[src/rtl/pipe_seq_pkg.sv]
// Shared types and constants for the pipeline sequencer.
// Holds the FSM state encoding and the regfile shared-port owner codes.
package pipe_seq_pkg;

  typedef enum logic [1:0] {
    RUN    = 2'b00,
    PAUSED = 2'b01,
    HALTED = 2'b10,
    STEP   = 2'b11
  } seq_state_t;

  localparam logic [1:0] PSEL_SCAN = 2'b00;
  localparam logic [1:0] PSEL_ID   = 2'b01;
  localparam logic [1:0] PSEL_WB   = 2'b10;

  // An advance reads operands; the following cycle writes back; otherwise the scan owns the port.
  function automatic logic [1:0] portOwner(input logic adv, input logic wb);
    if (adv)     return PSEL_ID;
    else if (wb) return PSEL_WB;
    else         return PSEL_SCAN;
  endfunction

endpackage

[src/rtl/pipe_sequencer_adv_divider.sv]
// Free-running advance divider: DIV_W-bit counter with synchronous clear,
// count enable and an all-ones terminal-count flag.
module adv_divider #(
  parameter int DIV_W = 6
) (
  input  logic CLK,
  input  logic RST,
  input  logic clr_i,
  input  logic en_i,
  output logic tc_o
);

  logic [DIV_W-1:0] count_q, count_d;

  always_comb begin
    count_d = count_q;
    if (clr_i)     count_d = '0;
    else if (en_i) count_d = count_q + DIV_W'(1);
  end

  always_ff @(posedge CLK or posedge RST) begin
    if (RST) count_q <= '0;
    else     count_q <= count_d;
  end

  assign tc_o = &count_q;

endmodule

[src/rtl/pipe_sequencer.sv]
// Pipeline sequencer: run/pause/breakpoint/single-step control of the pipeline advance strobe.
// Optional ADV pulse counter port ADV_CNT is built when PIPE_SEQ_ADV_CNT_EN is defined.
module pipe_sequencer
  import pipe_seq_pkg::*;
#(
  parameter int DIV_W = 6
) (
  input  logic       CLK,
  input  logic       RST,
  input  logic       PAUSE,
  input  logic       STEP_DOWN,
  input  logic       BP_EN,
  input  logic [7:0] BP_ADDR,
  input  logic [7:0] PC,
  output logic       ADV,
  output logic       WB_WIN,
  output logic [1:0] PORT_SEL,
  output logic [3:0] SCAN_ADDR,
  output logic [1:0] STATE
`ifdef PIPE_SEQ_ADV_CNT_EN
  ,
  output logic [31:0] ADV_CNT
`endif
);

  seq_state_t state_q, state_d;
  logic       pend_q, pend_d;
  logic       wb_q;
  logic [3:0] scan_q, scan_d;
  logic       adv;
  logic       bpHit;
  logic       stepReq;
  logic       divClr, divEn, divTc;
  logic [1:0] portSel;

  adv_divider #(.DIV_W(DIV_W)) u_div (
    .CLK   (CLK),
    .RST   (RST),
    .clr_i (divClr),
    .en_i  (divEn),
    .tc_o  (divTc)
  );

  assign bpHit = BP_EN && (PC == BP_ADDR);

  // A step request is only taken once the writeback window has closed; a pulse
  // arriving inside the window is remembered in pend_q, and only one is kept.
  always_comb begin
    state_d = state_q;
    pend_d  = 1'b0;
    adv     = 1'b0;
    stepReq = 1'b0;
    divClr  = 1'b0;
    divEn   = 1'b0;
    case (state_q)
      RUN: begin
        divEn = 1'b1;
        if (PAUSE) begin
          state_d = PAUSED;
          divClr  = 1'b1;
        end else if (divTc && bpHit) begin
          state_d = HALTED;
        end else if (divTc) begin
          adv = 1'b1;
        end
      end
      PAUSED, HALTED: begin
        divClr  = 1'b1;
        pend_d  = pend_q;
        stepReq = (STEP_DOWN || pend_q) && !wb_q;
        if (stepReq) begin
          state_d = STEP;
          pend_d  = 1'b0;
        end else begin
          if (STEP_DOWN && wb_q) pend_d = 1'b1;
          if (state_q == PAUSED && !PAUSE) state_d = RUN;
        end
      end
      STEP: begin
        adv     = 1'b1;
        divClr  = 1'b1;
        state_d = PAUSE ? PAUSED : RUN;
      end
      default: state_d = RUN;
    endcase
  end

  assign portSel = portOwner(adv, wb_q);
  assign scan_d  = (portSel == PSEL_SCAN) ? scan_q + 4'd1 : scan_q;

  always_ff @(posedge CLK or posedge RST) begin
    if (RST) begin
      state_q <= RUN;
      pend_q  <= 1'b0;
      wb_q    <= 1'b0;
      scan_q  <= 4'd0;
    end else begin
      state_q <= state_d;
      pend_q  <= pend_d;
      wb_q    <= adv;
      scan_q  <= scan_d;
    end
  end

  assign ADV       = adv;
  assign WB_WIN    = wb_q;
  assign PORT_SEL  = portSel;
  assign SCAN_ADDR = scan_q;
  assign STATE     = state_q;

`ifdef PIPE_SEQ_ADV_CNT_EN
  logic [31:0] advCnt_q;

  always_ff @(posedge CLK or posedge RST) begin
    if (RST)      advCnt_q <= 32'd0;
    else if (adv) advCnt_q <= advCnt_q + 32'd1;
  end

  assign ADV_CNT = advCnt_q;
`endif

endmodule

[config.mk]
export PLATFORM = ihp-sg13g2
export DESIGN_NAME = pipe_sequencer
export DESIGN_NICKNAME = d
export VERILOG_FILES = /design/src/rtl/pipe_seq_pkg.sv /design/src/rtl/pipe_sequencer_adv_divider.sv /design/src/rtl/pipe_sequencer.sv
export SDC_FILE = /design/constraint.sdc
export NUM_CORES = 1
export LEC_CHECK = 0
export ABC_CLOCK_PERIOD_IN_PS = 1600
export BUFFER_PORTS_ARGS = -buffer_cell sg13g2_buf_2
export CORE_AREA = 18 18 81 84
export CTS_CLUSTER_DIAMETER = 100
export DETAILED_ROUTE_END_ITERATION = 8
export DIE_AREA = 0 0 99 102
export HOLD_SLACK_MARGIN = 0.02
export PLACE_DENSITY = 0.61
export SYNTH_ARGS = -nofsm -noshare
export SYNTH_HDL_FRONTEND = slang
export SYNTH_SLANG_ARGS = --single-unit
[constraint.sdc]
create_clock -name CLK -period 1.6 [get_ports CLK]
set_clock_uncertainty 0.15 [all_clocks]
set_input_delay 0.08 -clock CLK [delete_from_list [all_inputs] [get_ports CLK]]
set_output_delay 0.08 -clock CLK [all_outputs]
set_load 0.01 [all_outputs]
==> metrics.md, run 1 <==
| Metric | Value |
|---|---|
| Outcome | `completed` |
| Core Area | `4010 um^2` |
| Area growth syn-to-layout | `20.75%` |
| FF+latch area | `685.8 um^2` |
| Routed WL per cell | `24.37 um` |
| Final hold vios | `0` |
| Metal4 usage | `0%` |
| Worst-Margin Slew | `181.1 ps` |
| Max Cap Violations | `0` |
| Synthesized flop and latch total | `14` |
| Cell variety after synth | `22` |
| Req. time, crit path | `1370 ps` |
| Die width | `99 um` |
| Synth Cell Area | `1408 um^2` |
| Synth warnings | `1` |
| Peak VDD IR | `0.007293 V` |
| GRT Util Overall | `4.047%` |
| Die Y | `102 um` |
| Post-route ant nets | `0` |
| Clk root buf | `buf_2` |
| Post-cts gate resize count | `0` |
| Crit path arrival time | `1210 ps` |
| RSZ-0062 raised after global routing | `no` |
| Initial Util | `35.11%` |
| Clk Latency, worst-skew pair | `180 ps` |
| DR iter-0 viols | `20` |
| Leakage | `149.2 nW` |
| Initial antenna violation count | `0` |
| DR pass1 iterations | `4` |
| Post-CTS setup repair buffer count | `0` |
| Syn Inst Count | `79` |
| Slew margin rel. | `92.78%` |
| TritonCTS buffer count | `3` |
| Port bufs | `30` |
| Synthesized-area fraction occupied by xor and xnor cells | `18.56%` |
| Critical path class | `in -> out` |
| Power per cell area | `663.4 nW/um^2` |
| Hpwl dp | `2.270 mm` |
| Global route overflow | `0` |
| Filler Cells Inserted | `262` |
| Highest clock rate | `694.3 MHz` |
| Metal2 Resource Use GR | `10.72%` |
| N_diodes | `0` |
| Largest family of logic cells by synthesized area | `simple AND/OR/NAND/NOR gates` |
| Fraction of layout cells with a size suffix above 1 | `29.82%` |
| Multi-input gate area in the final layout | `636.9 um^2` |
| Area of placed instances | `1640 um^2` |
| Drt drc | `0` |
| H-tree levels | `1` |
| Final Cell Area | `1700 um^2` |
| Sum Neg Setup Slack | `0 ps` |
| Full die area | `10100 um^2` |
| Compound-Gate Fraction of Synth Area | `6.570%` |
| Via Count | `633` |
| TAP cells | `0` |
| Post-synthesis net count | `100` |
| CTS tree | `built` |
| Clock transition at the registers of the reported paths | `70 ps` |
| CP startpoint kind | `input pin` |
| GPL Wtd Cong | `0.5680` |
| Setup violations, final | `0` |
| Total wire length | `2.778 mm` |
| Pins Over Slew Limit | `0` |
| Crit end category | `output pin` |
| FF-to-FF setup slack | `310 ps` |
| Hold WC Path Type | `in -> async` |
| Number of max-fanout violations in the final report | `0` |
| First-pass GRT wire length | `4.341 mm` |
| Final Critical Period | `1440 ps` |
| Clock Path Buffers | `2` |
| I/O pin cnt | `31` |
| Vias in the first global route | `682` |
| NumNets Final | `137` |
| Drt via density | `5.553` |
| Simple-Gate Fraction of Synth Area | `20.10%` |
| RR Startpoint | `u_div.count_q[1]` |
| Tcrit/Tclk final | `90.02%` |
| FF-to-FF End | `SCAN_ADDR[3]` |
| Sequential area share after synthesis | `48.71%` |
| GRT busiest layer | `Metal2` |
| Metal3 track demand over resource | `5.946%` |
| CTS sink count | `14` |
| Row cnt | `17` |
| CP max FO | `7` |
| Post-Syn Area per Cell | `17.82 um^2` |
| Post-synthesis mux area share | `0%` |
| Largest net degree at the start of global routing | `9` |
| R2R cell count | `5` |
[how the worst max path moves through the flow]
stage | startpoint | end | depth (start not counted)
2_1_floorplan | STATE[0] | PORT_SEL[0] | 7
3_3_place_gp | PC[6] | PORT_SEL[1] | 7
3_5_place_dp | PC[6] | PORT_SEL[1] | 7
4_1_cts | u_div.count_q[1] | PORT_SEL[0] | 6
5_1_grt | u_div.count_q[1] | PORT_SEL[0] | 6
6_report | PAUSE | PORT_SEL[1] | 7
[worst max-delay path: stages]
cell	delay, ps
dlygate4sd3_1	360
buf_2	90
or3_1	210
or2_2	190
or2_1	120
and3_1	80
buf_2	80
[logic make-up (layout without fill, tap and decap cells)]
group           after synthesis  in the layout
compound gates               10             10
buf+inv                       7             42
flops                        14             14
simple gates                 30             30
xor+xnor                     18             18
[routing by layer]
layer	part of all wire, %	wire (um)
Metal3	39	1071
Metal2	60	1678
Metal4	1.0	28
Metal5	0	0
[cells in the mapped netlist]
library cell,n,area share (%)
a22oi_1,1,0.77
dfrbpq_1,14,49
and4_1,3,3.1
and3_1,2,1.8
xnor2_1,8,8.2
or3_1,1,0.90
nand2_1,4,2.1
nor2b_1,1,0.64
buf_8,2,3.4
or2_1,1,0.64
nor3_1,3,1.9
or2_2,1,0.77
o21ai_1,6,3.9
nand3b_1,1,0.90
xor2_1,10,10
buf_4,1,1.0
a21oi_1,3,1.9
nand3_1,3,1.9
nor4_1,1,0.77
inv_1,3,1.2
nor2_1,9,4.6
buf_1,1,0.52
[sequential cells by signal (all words and copies together), names as in the netlist]
name / flops
u_div.count_q: 6
SCAN_ADDR: 4
STATE: 2
WB_WIN: 1
pend_q: 1
[power breakdown]
group / switching, W / internal, W
combinational: 0.000180 / 0.000177
sequential: 0.0000554 / 0.000611
clock: 0.0000670 / 0.0000378
total: 0.000302 / 0.000826
[repair_timing]
| item | 4_1_cts | 5_1_grt |
|---|---|---|
| hold buffers | 2 | 0 |
| setup endpoints to repair | 0 | 0 |
| endpoints found under the hold margin | 3 | 0 |
[area by class of cell]
class / instances / area share (%)
inverters: 3 / 0.9605
repair buffers: 36 / 19.64
clock buffers: 3 / 1.601
multi-input cells: 58 / 37.46
flip-flops and latches: 14 / 40.34
[stage by stage]
step | instances | total power (W) | util [%] | hold WS, ps | setup WS (ps)
floorplan | 79 | 0.0009062 | - | 48.77 | 438.3
CTS | 114 | 0.001141 | 42.40 | 61.08 | 148.3
finish | 114 | 0.001128 | 42.40 | 57.88 | 159.6
detailed placement | 109 | 0.001035 | 40.91 | 121.7 | 361.2
global route | 114 | 0.001198 | 42.40 | 53.40 | 45.09
global placement | 109 | 0.001026 | 40.91 | 125.4 | 360.1
[cell usage in the layout, fill, tap and decap left out, drive strengths merged]
cell          n
buf          37
nand3b        1
a21oi         3
and3          2
nor2b         1
nand3         3
nor4          1
nor3          3
dlygate4sd3   2
inv           3
nand2         4
or2           2
or3           1
dfrbpq       14
and4          3
o21ai         6
nor2          9
xor2         10
a22oi         1
xnor2         8
No activity file was read; power rests on OpenSTA's default activity.
==> inputs of run 2 (changes only) <==
Settings changed: BUFFER_PORTS_ARGS -buffer_cell sg13g2_buf_2 to -buffer_cell sg13g2_buf_4.
==> metrics.md, run 2 (synthesis results as in run 1) <==
| Metric | Value |
|---|---|
| Crit-path slowest cell | `dfrbpq_1` |
| RSZ-0062 raised after global routing | `no` |
| Filler Cells Inserted | `241` |
| Most common cell after layout, fill and taps aside | `buf_4` |
| GRT Util Overall | `4.036%` |
| Pins Over Slew Limit | `0` |
| Peak VDD IR | `0.003942 V` |
| Post-route ant nets | `0` |
| Post-CTS setup repair buffer count | `0` |
| TAP cells | `0` |
| H-tree levels | `1` |
| CTS tree | `built` |
| Highest-count cells in the layout ignoring fill and taps | `30 x buf_4, 14 x dfrbpq_1, 10 x xor2_1, 9 x nor2_1, 8 x xnor2_1` |
| Drt drc | `0` |
| Initial antenna violation count | `0` |
| Hold WC Path Type | `in -> reg` |
| Vias in the first global route | `695` |
| Top reg by flops | `u_div.count_q` |
| Tcrit/Tclk final | `91.17%` |
| Largest net degree at the start of global routing | `9` |
| Setup violations, final | `0` |
| CP max FO | `5` |
| Sum Neg Setup Slack | `0 ps` |
| Drt via density | `5.409` |
| CP Cell Sequence | `and4_1 > nand3_1 > or2_2 > or2_1 > nand2_1 > buf_4` |
| Total wire length | `2.679 mm` |
| Clock transition at the registers of the reported paths | `80 ps` |
| CP bufs+invs | `1` |
| Worst-Margin Slew | `168.2 ps` |
| Crit path arrival time | `1230 ps` |
| I/O pin cnt | `31` |
| Largest stage delay, worst path | `250 ps` |
| Core Area | `4010 um^2` |
| Critical path class | `reg -> out` |
| Via Count | `622` |
| Die width | `99 um` |
| N_diodes | `0` |
| CTS sink count | `14` |
| Clk Latency, worst-skew pair | `170 ps` |
| Full die area | `10100 um^2` |
| Outcome | `completed` |
| Tot Pwr | `0.001186 W` |
| TritonCTS buffer count | `3` |
| Clk root buf | `buf_2` |
| Final Critical Period | `1459 ps` |
| Clock Path Buffers | `2` |
| Critical Path Stages | `6` |
| Highest clock rate | `685.5 MHz` |
| Row cnt | `17` |
| Crit end category | `output pin` |
| CP top delay family | `simple AND/OR/NAND/NOR gates` |
| Post-cts gate resize count | `0` |
| Die Y | `102 um` |
| Max reg flops | `6` |
| Hpwl dp | `2.255 mm` |
| Fraction of layout cells with a size suffix above 1 | `29.57%` |
| First-pass GRT wire length | `4.384 mm` |
| DR pass1 iterations | `4` |
| Leakage | `145.2 nW` |
| CP startpoint kind | `flop` |
| R2R cell count | `5` |
| Routed WL per cell | `23.30 um` |
| Initial Util | `35.11%` |
| NumNets Final | `138` |
| Power per cell area | `630.8 nW/um^2` |
| Final hold vios | `0` |
| Global route overflow | `0` |
| Hold path cells | `4` |
| Slew margin rel. | `93.29%` |
| Area growth syn-to-layout | `33.51%` |
| Port bufs | `30` |
| Req. time, crit path | `1370 ps` |
| GPL Wtd Cong | `0.5360` |
| Number of max-fanout violations in the final report | `0` |
| DR iter-0 viols | `30` |
| Max Cap Violations | `0` |
## run 2: worst register-to-register path, delay by kind of cell, from the launching register on
family / cells / stage delay, ps
and+or+nand+nor: 3 / 520
AOI/OAI and AO/OA: 1 / 120
DFF: 1 / 250
xor gates and xnor gates: 1 / 110
## run 2: final cells by class
| type | count | area, um^2 | area share (%) |
|---|---|---|---|
| Inverter | 3 | 16.33 | 0.8687 |
| Timing Repair Buffer | 37 | 513.5 | 27.32 |
| Multi-Input combinational cell | 58 | 636.9 | 33.88 |
| Clock buffer | 3 | 27.22 | 1.448 |
| Sequential cell | 14 | 685.8 | 36.49 |
## run 2: power by group
group	switching (W)	total, W	internal, W
Clock	0.0000671	0.000105	0.0000378
Sequential	0.0000576	0.000669	0.000611
Combinational	0.000177	0.000412	0.000235
## run 2: metal layers
layer   GRT usage (%)  vias up  wire length (um)
Metal2          11.24      272              1611
Metal1              -      348                 -
Metal5              0        -                 0
Metal4              0        0                 8
Metal3          5.500        2              1059
## run 2: path summary, 6_finish.rpt
path                             startpoint                to  slack [ps]
min in group asynchronous               RST          STATE[1]         390
max in group asynchronous               RST  u_div.count_q[4]         660
setup / recovery           u_div.count_q[0]       PORT_SEL[0]         140
hold reg to reg                SCAN_ADDR[3]      SCAN_ADDR[3]         150
setup reg to reg           u_div.count_q[0]      SCAN_ADDR[3]         330
hold / removal                        BP_EN          STATE[1]         110
## run 2: what timing repair did
action / 4_1_cts / 5_1_grt
endpoints found under the hold margin: 6 / 0
endpoints found under the setup margin: 0 / 0
hold buffers: 3 / 0
## run 2: metrics by stage
step	util, %	instances	hold slack [ps]	worst slack (ps)	cell area [um^2]
finish	46.88	115	112.0	141.3	1880
detailed placement	44.98	109	130.6	329.7	1804
global placement	44.98	109	128.7	348.5	1804
global route	46.88	115	151.4	20.96	1880
CTS	46.88	115	105.1	127.7	1880
floorplan	-	79	48.77	438.3	1408
==> inputs of run 3 (changes only) <==
Settings changed: ABC_CLOCK_PERIOD_IN_PS 1600 to 1850.
Clock period 1.6 ns to 1.85 ns, I/O delays scaled along.
==> metrics.md, run 3 (synthesis results as in run 1) <==
| Metric | Value |
|---|---|
| Outcome | `completed` |
| Drt drc | `0` |
| Clock Path Buffers | `2` |
| Number of max-fanout violations in the final report | `0` |
| Power per cell area | `547.6 nW/um^2` |
| Top reg by flops | `u_div.count_q` |
| Hpwl dp | `2.229 mm` |
| NumNets Final | `137` |
| Full die area | `10100 um^2` |
| H-tree levels | `1` |
| GPL Wtd Cong | `0.5475` |
| First-pass GRT wire length | `4.392 mm` |
| Max Cap Violations | `0` |
| Max reg flops | `6` |
| Most common cell after layout, fill and taps aside | `buf_4` |
| Post-CTS setup repair buffer count | `0` |
| Initial antenna violation count | `0` |
| Crit end category | `output pin` |
| Critical path class | `in -> out` |
| Clk Latency, worst-skew pair | `180 ps` |
| Sum Neg Setup Slack | `0 ps` |
| Peak VDD IR | `0.004986 V` |
| Worst-Margin Slew | `162.7 ps` |
| GRT Util Overall | `4.068%` |
| CTS tree | `built` |
| Final Critical Period | `1486 ps` |
| Post-route ant nets | `0` |
| Clk root buf | `buf_2` |
| RSZ-0062 raised after global routing | `no` |
| I/O pin cnt | `31` |
| Die Y | `102 um` |
| Clock transition at the registers of the reported paths | `80 ps` |
| Row cnt | `17` |
| Highest clock rate | `673.0 MHz` |
| Leakage | `147.6 nW` |
| Via Count | `624` |
| Global route overflow | `0` |
| TAP cells | `0` |
| Die width | `99 um` |
| Highest-count cells in the layout ignoring fill and taps | `30 x buf_4, 14 x dfrbpq_1, 10 x xor2_1, 9 x nor2_1, 8 x xnor2_1` |
| CP max FO | `7` |
| Drt via density | `5.474` |
| Tcrit/Tclk final | `80.31%` |
| Routed WL per cell | `23.18 um` |
| Slew margin rel. | `93.51%` |
| Fin Hold WS | `48.32 ps` |
| Hold WC Path Type | `in -> async` |
| Final hold vios | `0` |
| Largest net degree at the start of global routing | `9` |
| Area growth syn-to-layout | `32.35%` |
| Vias in the first global route | `681` |
| DR iter-0 viols | `32` |
| Total wire length | `2.642 mm` |
| Final Cell Area | `1863 um^2` |
| Area of placed instances | `1804 um^2` |
| N_diodes | `0` |
| CP startpoint kind | `input pin` |
| Port bufs | `30` |
| TritonCTS buffer count | `3` |
| Req. time, crit path | `1610 ps` |
| Fraction of layout cells with a size suffix above 1 | `29.82%` |
| Pre-CTS setup slack | `563.3 ps` |
| Pins Over Slew Limit | `0` |
| DR pass1 iterations | `2` |
| Final core utilization | `46.47%` |
| Core Area | `4010 um^2` |
| CTS sink count | `14` |
| Setup violations, final | `0` |
| Initial Util | `35.11%` |
| Filler Cells Inserted | `237` |
| Final WS setup | `364.2 ps` |
| Crit path arrival time | `1240 ps` |
## run 3: per-stage QoR
step                      power (W)  cells
final                      0.001020    114
after global routing       0.001086    114
after CTS                  0.001034    114
after detailed placement  0.0009435    109
after global placement    0.0009375    109
after floorplan           0.0007837     79
## run 3: layout make-up
| type | instances | area [um^2] | share of cell area [%] |
|---|---|---|---|
| Clock buffer | 3 | 27.22 | 1.461 |
| Inverter | 3 | 16.33 | 0.8763 |
| Multi-Input combinational cell | 58 | 636.9 | 34.18 |
| Sequential cell | 14 | 685.8 | 36.81 |
| Timing Repair Buffer | 36 | 497.1 | 26.68 |
## run 3: final timing paths
kind,start,to,slack [ps],cells past startpoint
max in group asynchronous,RST,u_div.count_q[1],1260,3
max reg2reg,u_div.count_q[1],SCAN_ADDR[1],620,5
min,RST,SCAN_ADDR[0],50,2
min in group CLK,BP_EN,STATE[1],130,4
min reg2reg,SCAN_ADDR[3],SCAN_ADDR[3],150,1
max,PAUSE,PORT_SEL[0],360,7
## run 3: per-layer routing
layer,vias up,GRT usage (%),wire [um]
Metal4,0,0,8
Metal3,4,6.317,1105
Metal2,276,10.34,1528
Metal1,344,-,-
Metal5,-,0,0
## run 3: critical path: stages
cell and delay (ps):
dlygate4sd3_1 360, buf_4 80, or3_1 210, or2_2 190
or2_1 120, nand2_1 60, buf_4 120
## run 3: power breakdown
| part | total, W | switching [W] | internal [W] |
|---|---|---|---|
| registers | 0.000577 | 0.0000487 | 0.000529 |
| logic | 0.000352 | 0.000150 | 0.000202 |
| clock network | 0.0000909 | 0.0000580 | 0.0000327 |
## run 3: timing repair
action,CTS,global route
hold buffers,2,0
endpoints found under the hold margin,2,0
gates resized for setup,0,0
